## src/rtl/fifo_drain_pkg.sv

```systemverilog
// Shared constants and elaboration helpers for the FIFO read-side drain serializer.
package fifo_drain_pkg;

    localparam int unsigned BUF_DEPTH = 4;
    localparam int unsigned PTR_WIDTH = 2;
    localparam int unsigned OCC_WIDTH = 3;

    function automatic int unsigned calc_ratio(input int unsigned data_width,
                                               input int unsigned out_width);
        return data_width / out_width;
    endfunction

    function automatic bit ratio_ok(input int unsigned data_width,
                                    input int unsigned out_width);
        return (out_width != 0) && (out_width <= data_width) && (data_width % out_width == 0);
    endfunction

endpackage

```

## src/rtl/drain_word_buffer.sv

```systemverilog
// Four-entry synchronous word buffer; the caller guarantees no push when full and no pop when empty.
module drain_word_buffer
    import fifo_drain_pkg::*;
#(
    parameter int unsigned DATA_WIDTH = 8
) (
    input  logic                  clk_i,
    input  logic                  clear_i,
    input  logic                  push_i,
    input  logic [DATA_WIDTH-1:0] push_data_i,
    input  logic                  pop_i,
    output logic [DATA_WIDTH-1:0] head_data_o,
    output logic [OCC_WIDTH-1:0]  occupancy_o
);

    logic [DATA_WIDTH-1:0] mem_q [BUF_DEPTH];
    logic [PTR_WIDTH-1:0]  head_q, head_d;
    logic [PTR_WIDTH-1:0]  tail_q, tail_d;
    logic [OCC_WIDTH-1:0]  occ_q, occ_d;

    always_comb begin
        head_d = head_q;
        tail_d = tail_q;
        occ_d  = occ_q;
        if (push_i) tail_d = tail_q + 1'b1;
        if (pop_i)  head_d = head_q + 1'b1;
        case ({push_i, pop_i})
            2'b10:   occ_d = occ_q + 1'b1;
            2'b01:   occ_d = occ_q - 1'b1;
            default: occ_d = occ_q;
        endcase
    end

    always_ff @(posedge clk_i) begin
        if (clear_i) begin
            head_q <= '0;
            tail_q <= '0;
            occ_q  <= '0;
        end else begin
            head_q <= head_d;
            tail_q <= tail_d;
            occ_q  <= occ_d;
        end
    end

    always_ff @(posedge clk_i) begin
        if (push_i && !clear_i) begin
            mem_q[tail_q] <= push_data_i;
        end
    end

    assign head_data_o = mem_q[head_q];
    assign occupancy_o = occ_q;

endmodule

```

## src/rtl/fifo_drain_serializer.sv

```systemverilog
// Pops words from the dual-clock FIFO read port, buffers up to four, and streams each word
// out MSB chunk first on a valid/ready interface.
module fifo_drain_serializer
    import fifo_drain_pkg::*;
#(
    parameter int unsigned DATA_WIDTH  = 8,
    parameter int unsigned OUT_WIDTH   = 8,
    parameter int unsigned COUNT_WIDTH = 16
) (
    input  logic                   Clk,
    input  logic                   Clear_in,
    input  logic [DATA_WIDTH-1:0]  FifoData_in,
    input  logic                   FifoEmpty_in,
    output logic                   FifoReadEn_out,
    input  logic                   Enable_in,
    output logic [OUT_WIDTH-1:0]   Data_out,
    output logic                   Valid_out,
    input  logic                   Ready_in,
    output logic                   Last_out,
    output logic [COUNT_WIDTH-1:0] WordCount_out
);

    localparam int unsigned RATIO     = calc_ratio(DATA_WIDTH, OUT_WIDTH);
    localparam int unsigned IDX_WIDTH = (RATIO > 1) ? $clog2(RATIO) : 1;
    localparam logic [IDX_WIDTH-1:0] LAST_IDX = IDX_WIDTH'(RATIO - 1);

    if (!ratio_ok(DATA_WIDTH, OUT_WIDTH)) begin : g_ratio_check
        $fatal(1, "OUT_WIDTH must divide DATA_WIDTH exactly");
    end

    logic                   pending_q;
    logic [IDX_WIDTH-1:0]   idx_q, idx_d;
    logic [COUNT_WIDTH-1:0] count_q, count_d;
    logic [OCC_WIDTH-1:0]   occ;
    logic [OCC_WIDTH:0]     committed;
    logic [DATA_WIDTH-1:0]  head_data;
    logic [DATA_WIDTH-1:0]  head_shifted;
    logic                   at_last;
    logic                   xfer;
    logic                   pop;

    // Words already buffered plus the one still in flight from the FIFO's registered read.
    assign committed = {1'b0, occ} + (OCC_WIDTH + 1)'(pending_q);

    assign FifoReadEn_out = !Clear_in && Enable_in && !FifoEmpty_in
                            && (committed < (OCC_WIDTH + 1)'(BUF_DEPTH));

    assign at_last      = (idx_q == LAST_IDX);
    assign Valid_out    = (occ != '0);
    assign Last_out     = Valid_out && at_last;
    assign xfer         = Valid_out && Ready_in;
    assign pop          = xfer && at_last;
    assign head_shifted = head_data << (idx_q * OUT_WIDTH);
    assign Data_out     = head_shifted[DATA_WIDTH-1 -: OUT_WIDTH];
    assign WordCount_out = count_q;

    always_comb begin
        idx_d   = idx_q;
        count_d = count_q;
        if (xfer) begin
            if (at_last) begin
                idx_d   = '0;
                count_d = count_q + 1'b1;
            end else begin
                idx_d = idx_q + 1'b1;
            end
        end
    end

    always_ff @(posedge Clk) begin
        if (Clear_in) begin
            pending_q <= 1'b0;
            idx_q     <= '0;
            count_q   <= '0;
        end else begin
            pending_q <= FifoReadEn_out;
            idx_q     <= idx_d;
            count_q   <= count_d;
        end
    end

    drain_word_buffer #(
        .DATA_WIDTH (DATA_WIDTH)
    ) u_word_buffer (
        .clk_i       (Clk),
        .clear_i     (Clear_in),
        .push_i      (pending_q),
        .push_data_i (FifoData_in),
        .pop_i       (pop),
        .head_data_o (head_data),
        .occupancy_o (occ)
    );

endmodule

```

## config.mk

```make
export PLATFORM = asap7
export DESIGN_NAME = fifo_drain_serializer
export DESIGN_NICKNAME = d
export VERILOG_FILES = /design/src/rtl/fifo_drain_pkg.sv /design/src/rtl/drain_word_buffer.sv /design/src/rtl/fifo_drain_serializer.sv
export SDC_FILE = /design/constraint.sdc
export NUM_CORES = 1
export LEC_CHECK = 0
export BUFFER_PORTS_ARGS = -buffer_cell BUFx2_ASAP7_75t_R
export CORE_ASPECT_RATIO = 0.9
export CORE_UTILIZATION = 45
export CORNER = TC
export DETAILED_ROUTE_END_ITERATION = 8
export PLACE_DENSITY = 0.65
export SLEW_MARGIN = 20
export SYNTH_ARGS = -nofsm -noshare
export SYNTH_HDL_FRONTEND = slang
export SYNTH_HIERARCHICAL = 1
export SYNTH_MINIMUM_KEEP_SIZE = 0
export SYNTH_SLANG_ARGS = --single-unit
```

## constraint.sdc

```tcl
# times in ps, capacitances in fF
create_clock -name Clk -period 360 [get_ports Clk]
set_clock_uncertainty 15 [all_clocks]
set_input_delay 18 -clock Clk [delete_from_list [all_inputs] [get_ports Clk]]
set_output_delay 18 -clock Clk [all_outputs]
set_load 1 [all_outputs]
```

==> flow_metrics.tcl, run 1 <==
set metrics [dict create \
    syn_area_sq_um 40.71 \
    final-setup-viol-count 0 \
    synth_top_cell_area_share_pct 41.55 \
    yosys.area.top_type "DFFHQNx1" \
    path_clk_slew_ps 27 \
    drt-vias-per-instance 6.062 \
    crit_fanout 9 \
    timing.final.crit_share_pct 88.59 \
    rsz0062_at_grt "false" \
    grt_max_degree 33 \
    die_w_um 12.03 \
    ys_seq_area_share_pct 41.55 \
    drv_slew 0 \
    firstDrtPassIters 3 \
    finalHoldViolCount 0 \
    synth_cell_types 28 \
    clock.fmax_ghz 3.136 \
    relSlewSlack_pct 53.65 \
    clock_sinks 58 \
    powerDensity_nw_per_um2 13250 \
    antenna_cells 0 \
    cts_resized 0 \
    clk_latency_ps 59 \
    status "finished clean" \
    min_path_cells 4 \
    grt_pass1_vias 2546 \
    crit_arrival_ps 286 \
    final_core_util_pct 52.71 \
    hpwl_um 428.1 \
    cts_buffer_depth 2 \
    final_common_cell "BUFx2" \
    yosysWarnings 33 \
    grt_pass1_wl_um 1080 \
    critical_path_class "reg -> out" \
    final_cell_mix "85 x BUFx2, 58 x DFFHQNx1, 44 x INVx1" \
    initial_utilization_pct 45.73 \
    h-tree-depth 3 \
    cts_tree "done" \
    drive_above_1_share_pct 39.59 \
    drc_errors 0 \
    fin_nets 400 \
    start_kind "flop" \
    maxCapViolCount 0 \
    reg2reg_depth 6 \
    core_sq_um 89.01 \
    synth.area.top_cells "DFFHQNx1 42%, NAND2x1 7.3%, OA21x2 6.8%, AO21x1 6.7%, INVx1 4.7%" \
    vdd_drop_max_uv 4306 \
    drt_iter0_markers 52 \
    cts_buffers 9 \
    required_ps 327 \
    max_slew.worst_pin.slew_ps 148.3 \
    cts_root_buffer "BUFx2" \
    p_leak_nw 40.61 \
    fillers 518 \
    grt_use_total_pct 6.169 \
    grt.overflow.total 0 \
    synthesis.nets 330 \
    vias 2758 \
    die-area_sq_um 132.6 \
    pin_count 40 \
    synth.avg_cell_area_sq_um 0.1284 \
    rows 33 \
    final.setup.tns_ps 0 \
    wire_per_inst_um 1.420 \
    areaGrowthSynthToFinish_pct 15.26 \
    synth_seq_cells 58 \
    detail-route-antenna-nets 0 \
    drt_wl_total_um 646 \
    port_buffers 39 \
    min_path_type "in -> reg" \
    place.gp.congestion 0.5137 \
    endpoint_kind "output pin" \
    die_h_um 11.02 \
    period_needed_ps 318.9 \
    syn_inst 317 \
]
[report_power, final]
part	total [mW]	switching [mW]	internal [mW]
Sequential	0.280	0.0308	0.249
Clock	0.102	0.0620	0.0404
Combinational	0.239	0.0951	0.144
[logic make-up after synthesis]
logic type,count (synthesis),synth area share [%]
xor+xnor,9,3.546
flops,58,41.55
buf+inv,64,10.96
simple gates,110,24.82
compound gates,76,19.13
[state kept, by name (all words and copies together), names as in the netlist, named ones only]
name,cells
WordCount_out,16
pending_q,1
u_word_buffer/head_q,2
u_word_buffer/mem_q,32
u_word_buffer/occupancy_o,3
u_word_buffer/tail_q,2
[critical path: stages (launching register included)]
cell	delay [ps]
DFFHQNx1	86
INVx1	44
OA211x2	53
AO21x1	24
BUFx2	20
[metal layers]
| metal | vias up | routed length [um] | global-route usage [%] |
|---|---|---|---|
| M7 | - | 0 | 0 |
| M6 | 0 | 0 | 0 |
| M5 | 0 | 28 | 2.875 |
| M4 | 32 | 41 | 1.860 |
| M3 | 111 | 281 | 10.91 |
| M2 | 1441 | 294 | 14.74 |
| M1 | 1174 | - | - |
[path summary, 6_finish.rpt]
check / start / end / slack [ps]
max: flop / Data_out[0] / 41
min: FifoData_in[4] / u_word_buffer/mem_q[3][4]$_DFFE_PP_ / 5
min reg2reg: u_word_buffer/mem_q[3][5]$_DFFE_PP_ / u_word_buffer/mem_q[3][5]$_DFFE_PP_ / 50
max reg2reg: u_word_buffer/occupancy_o[0]$_SDFFE_PP0P_ / WordCount_out[15]$_SDFFE_PP0P_ / 61
[stage by stage]
step | setup WS, ps | total power [mW] | area (sq um) | hold WS, ps | std cells
after global routing | 26.14 | 0.6469 | 46.92 | 0.8224 | 455
final | 41.07 | 0.6217 | 46.92 | 4.885 | 455
after global placement | 72.20 | 0.5150 | 43.33 | 32.31 | 407
after CTS | 34.14 | 0.6255 | 46.48 | 0.3696 | 449
after detailed placement | 69.96 | 0.5160 | 43.33 | 32.78 | 407
after floorplan | 81.45 | 0.4677 | 40.71 | -2.291 | 317
[final cells by class]
type	count	area, sq um	area share (%)
Inverter	47	2.143	4.568
Clock buffer	13	1.035	2.206
Sequential cell	58	16.91	36.05
Timing Repair Buffer	76	5.570	11.87
Multi-Input combinational cell	195	19.33	41.21
Tap cell	66	1.925	4.102
[cell usage after synthesis, drive strengths merged]
master	n
AND2	10
AND3	14
AND4	2
AND5	1
AO21	31
AO31	1
AOI21	2
BUF	17
DFFHQN	58
INV	47
NAND2	34
NOR2	22
NOR3	2
OA21	27
OA211	8
OA31	1
OAI21	6
OR2	3
OR3	10
OR4	8
OR5	4
XNOR2	9
[timing repair]
action | in CTS | in global routing
setup buffers | 0 | 0
hold buffers | 29 | 6
endpoints found under the hold margin | 43 | 19
(Power assumes the default switching activity.)
==> run 2: changes to the inputs <==
Settings changed: CORE_UTILIZATION 45 to 55, PLACE_DENSITY 0.65 to 0.77.
Clock period 360 ps to 411 ps, I/O delays scaled along.
==> run 2 against run 1 <==
Compared with the run above:
- sequential share of layout area up 0.63 points
- worst setup slack better by 44 ps
- wire length decreased by 2.6%
- combinational power decreased by 15%
- cell area fell by 1.7%
- critical endpoint is now Data_out[3]
- largest power group unchanged
==> flow_metrics.tcl, run 2 (synthesized netlist as in run 1, its figures left out) <==
set metrics [dict create \
    preCtsSetupSlack_ps 120.0 \
    vias 2743 \
    fin_cells 440 \
    vdd_drop_max_uv 2823 \
    cpLargestDelayFamily "flip-flops" \
    rsz0062_at_grt "false" \
    firstDrtPassIters 3 \
    port_buffers 39 \
    path_clk_slew_ps 27 \
    die-area_sq_um 112.5 \
    max_slew.worst_pin.slew_ps 152.7 \
    die_w_um 11.07 \
    hpwl_um 429 \
    period_needed_ps 326.3 \
    critical_path_class "reg -> out" \
    drt-vias-per-instance 6.234 \
    cts_root_buffer "BUFx2" \
    min_path_type "in -> reg" \
    top_register "u_word_buffer/mem_q" \
    grt_pass1_wl_um 1058 \
    p_leak_nw 39.88 \
    endpoint_kind "output pin" \
    die_h_um 10.16 \
    detail-route-antenna-nets 0 \
    cts_resized 0 \
    fin_nets 392 \
    crit-reg2reg-capture "WordCount_out[13]$_SDFFE_PP0P_" \
    final-setup-viol-count 0 \
    final_cell_mix "80 x BUFx2, 58 x DFFHQNx1, 44 x INVx1" \
    min_path_cells 4 \
    status "finished clean" \
    grt_pass1_vias 2553 \
    relSlewSlack_pct 52.29 \
    cts_tree "done" \
    powerDensity_nw_per_um2 11690 \
    hold_start "FifoData_in[5]" \
    drt_iter0_markers 31 \
    regToRegSetupSlack_ps 115 \
    reg2reg_depth 5 \
    wire_per_inst_um 1.430 \
    pin_count 40 \
    areaGrowthSynthToFinish_pct 13.29 \
    worstHoldEndpoint "u_word_buffer/mem_q[0][5]$_DFFE_PP_" \
    grt.overflow.total 0 \
    finalHoldViolCount 0 \
    cts_buffer_depth 2 \
    drc_errors 0 \
    timing.final.crit_share_pct 79.40 \
    setup_ws_ps 84.66 \
    cts_buffers 9 \
    final_common_cell "BUFx2" \
    cp_num_buf_inv 2 \
    clock_sinks 58 \
    cts_setup_buffers 0 \
    h-tree-depth 3 \
    rows 29 \
    maxCapViolCount 0 \
    core_sq_um 70.61 \
    drive_above_1_share_pct 38.48 \
    drv_slew 0 \
    worstPathCellList "INVx1, OA211x2, AO21x1, BUFx2" \
    slowest_stage "DFFHQNx1" \
    largest_reg_flops 32 \
    hold_ws_ps 3.479 \
    grt_max_degree 33 \
    cts_hold_buffers 22 \
    grt_use_total_pct 7.341 \
    required_ps 375 \
    antenna_cells 0 \
    clk_latency_ps 60 \
    initial_utilization_pct 57.65 \
    drt_wl_total_um 629 \
    dp.cells 398 \
    finalPower_uw 539.2 \
    r2r_start "u_word_buffer/occupancy_o[0]$_SDFFE_PP0P_" \
    crit_fanout 9 \
    clock.fmax_ghz 3.064 \
    start_kind "flop" \
    place.gp.congestion 0.5191 \
    final.setup.tns_ps 0 \
    crit_path_max_incr_delay_ps 88 \
    crit_arrival_ps 291 \
]
==> run 2: cell types whose count changed in the layout (fill, tap and decap cells not counted) <==
cell / change
BUFx2: -5
BUFx4f: -1
BUFx3: -1
==> run 2: worst register-to-register path: cells and delay by family (launching register included) <==
kind | cells | stage delay (ps)
AND/OR/NAND/NOR | 2 | 88
buffers and inverters | 1 | 31
AO/OA/AOI/OAI | 2 | 82
flip-flops | 1 | 68
==> run 2: layout make-up <==
class	instances	area, sq um
clock buffers	14	1.064
multi-input cells	195	19.33
flip-flops and latches	58	16.91
well taps	58	1.691
fillers	398	24.49
repair buffers	68	4.972
inverters	47	2.143
==> run 2: worst max-delay path by stage <==
stage,depth (start not counted),slack (ps),to
2_1_floorplan,5,132,WordCount_out[13]$_SDFFE_PP0P_
3_3_place_gp,5,125,WordCount_out[13]$_SDFFE_PP0P_
3_5_place_dp,5,120,WordCount_out[13]$_SDFFE_PP0P_
4_1_cts,4,84,Data_out[5]
5_1_grt,4,73,Data_out[6]
6_report,4,85,Data_out[3]
==> run 2: where the power goes <==
part | internal (mW) | leakage (nW) | switching, mW
combinational | 0.121 | 25.9 | 0.0817
clock | 0.0357 | 1.02 | 0.0554
sequential | 0.218 | 13.0 | 0.0273
==> run 2: per-layer routing <==
| layer | wire, um | share of wire (%) | vias to the layer above | global-route usage [%] |
|---|---|---|---|---|
| M1 | - | - | 1159 | - |
| M2 | 277 | 44 | 1426 | 16.96 |
| M3 | 282 | 45 | 120 | 13.42 |
| M4 | 42 | 6.7 | 38 | 2.430 |
| M5 | 27 | 4.3 | 0 | 3.262 |
| M6 | 0 | 0 | 0 | 0 |
| M7 | 0 | 0 | - | 0 |
==> run 2: metrics by stage <==
step,util (%),cell area (sq um)
after detailed placement,60.91,43.01
after floorplan,-,40.71
after global placement,60.91,43.01
after CTS,64.69,45.68
final,65.31,46.12
after global routing,65.31,46.12
==> run 3: changes to the inputs <==
Clock period 411 ps to 310 ps, I/O delays scaled along.
==> run 3 against run 2 <==
Compared with the run above:
- wire length grew 1.6%
- cell area grew 4.2%
- first-iteration DRC count grew 130%
- clock power grew 68%
- register-to-register slack lost 100 ps
- critical endpoint is now WordCount_out[15]$_SDFFE_PP0P_
- largest power group unchanged
==> flow_metrics.tcl, run 3 (synthesized netlist as in run 1, its figures left out) <==
set metrics [dict create \
    status "finished clean" \
    grt_pass1_vias 2630 \
    rsz0062_at_grt "false" \
    cts_buffers 9 \
    drt_wl_total_um 639 \
    relSlewSlack_pct 55.60 \
    grt_pass1_wl_um 1076 \
    clk_latency_ps 61 \
    h-tree-depth 3 \
    wl_m3_um 293 \
    die_h_um 10.16 \
    vias 2800 \
    drv_slew 0 \
    dr_wl_m4_um 47 \
    final.setup.tns_ps 0 \
    hold_start "Ready_in" \
    cts_tree "done" \
    areaGrowthSynthToFinish_pct 18.09 \
    detail-route-antenna-nets 0 \
    drc_errors 0 \
    grt_use_total_pct 7.360 \
    start_kind "flop" \
    worstPathCellList "OR5x1, OR4x2, OR3x1, AOI21x1, BUFx2" \
    min_path_type "in -> reg" \
    top_register "u_word_buffer/mem_q" \
    fin_nets 411 \
    largest_reg_flops 32 \
    cp-startpoint "WordCount_out[0]$_SDFFE_PP0P_" \
    cts_buffer_depth 2 \
    dp.cells 405 \
    slowest_stage "OR4x2" \
    p_leak_nw 42.80 \
    period_needed_ps 297.7 \
    grt_max_degree 33 \
    core_sq_um 70.61 \
    cts_root_buffer "BUFx2" \
    firstDrtPassIters 4 \
    clock.fmax_ghz 3.359 \
    port_buffers 39 \
    rows 29 \
    grt.overflow.total 0 \
    initial_utilization_pct 57.65 \
    final_core_util_pct 68.08 \
    maxCapViolCount 0 \
    clock_sinks 58 \
    hold_ws_ps 4.869 \
    hpwl_um 415.3 \
    drt-vias-per-instance 6.074 \
    drt_iter0_markers 72 \
    final_common_cell "BUFx2" \
    setup_ws_ps 12.27 \
    finalHoldViolCount 0 \
    timing.final.crit_share_pct 96.04 \
    pin_count 40 \
    fillers 388 \
    die-area_sq_um 112.5 \
    powerDensity_nw_per_um2 15960 \
    crit_arrival_ps 330 \
    preCtsSetupSlack_ps 27.77 \
    drive_above_1_share_pct 41.69 \
    fin_cells 461 \
    max_slew.worst_pin.slew_ps 142.1 \
    place.gp.congestion 0.5128 \
    crit_fanout 15 \
    final_cell_mix "88 x BUFx2, 58 x DFFHQNx1, 44 x INVx1" \
    die_w_um 11.07 \
    m2_length_um 274 \
    r2r_start "WordCount_out[0]$_SDFFE_PP0P_" \
    top_layer_used "M5" \
    cts_setup_buffers 0 \
    crit_path_max_incr_delay_ps 73 \
    critical_path_class "reg -> reg" \
    required_ps 342 \
    final-setup-viol-count 0 \
    path_clk_slew_ps 31 \
    wire_per_inst_um 1.386 \
    vdd_drop_max_uv 4339 \
    endpoint_kind "flop" \
    antenna_cells 0 \
]
run 3: changes by cell type in the layout (fill, tap and decap cells not counted):
cell    before  now
BUFx4f       1    2
BUFx3        1    7
INVx3        0    3
BUFx10       0    2
BUFx2       80   88
BUFx4        0    1
run 3: through the flow:
step                instance area, sq um  total power [mW]
detailed placement                 43.62            0.6027
global placement                   43.62            0.6012
CTS                                48.06            0.7694
floorplan                          40.71            0.5431
finish                             48.07            0.7673
global route                       48.07            0.7938
run 3: worst max-delay path: cells and delay by family (launching register included):
| family | cells | cell delay, ps |
|---|---|---|
| flops | 1 | 69 |
| simple gates | 3 | 165 |
| buf+inv | 1 | 19 |
| compound gates | 1 | 13 |
run 3: final timing paths:
check | to | slack [ps] | depth (start not counted)
max | WordCount_out[15]$_SDFFE_PP0P_ | 12 | 5
min | WordCount_out[1]$_SDFFE_PP0P_ | 5 | 4
max reg2reg | WordCount_out[15]$_SDFFE_PP0P_ | 12 | 5
min reg2reg | u_word_buffer/mem_q[3][2]$_DFFE_PP_ | 50 | 2
run 3: cell type report:
class / instances / area (sq um) / share of cell area [%]
well taps: 58 / 1.691 / 3.518
clock inverters: 3 / 0.2187 / 0.4550
inverters: 47 / 2.143 / 4.459
repair buffers: 87 / 6.474 / 13.47
multi-input cells: 195 / 19.33 / 40.22
clock buffers: 13 / 1.298 / 2.699
flip-flops and latches: 58 / 16.91 / 35.18
run 3: power by group:
| group | switching, mW | internal, mW |
|---|---|---|
| registers | 0.0299 | 0.289 |
| clock network | 0.0820 | 0.0713 |
| logic | 0.119 | 0.176 |
run 3: per-layer routing:
metal | vias to the layer above | GRT usage [%]
M7 | - | 0
M4 | 32 | 3.217
M1 | 1199 | -
M5 | 0 | 2.149
M3 | 105 | 14.13
M6 | 0 | 0
M2 | 1464 | 16.47
run 3: timing repair:
action,4_1_cts,5_1_grt
gates resized for setup,0,1
endpoints found under the setup margin,0,1
endpoints found under the hold margin,43,0
hold buffers,40,0
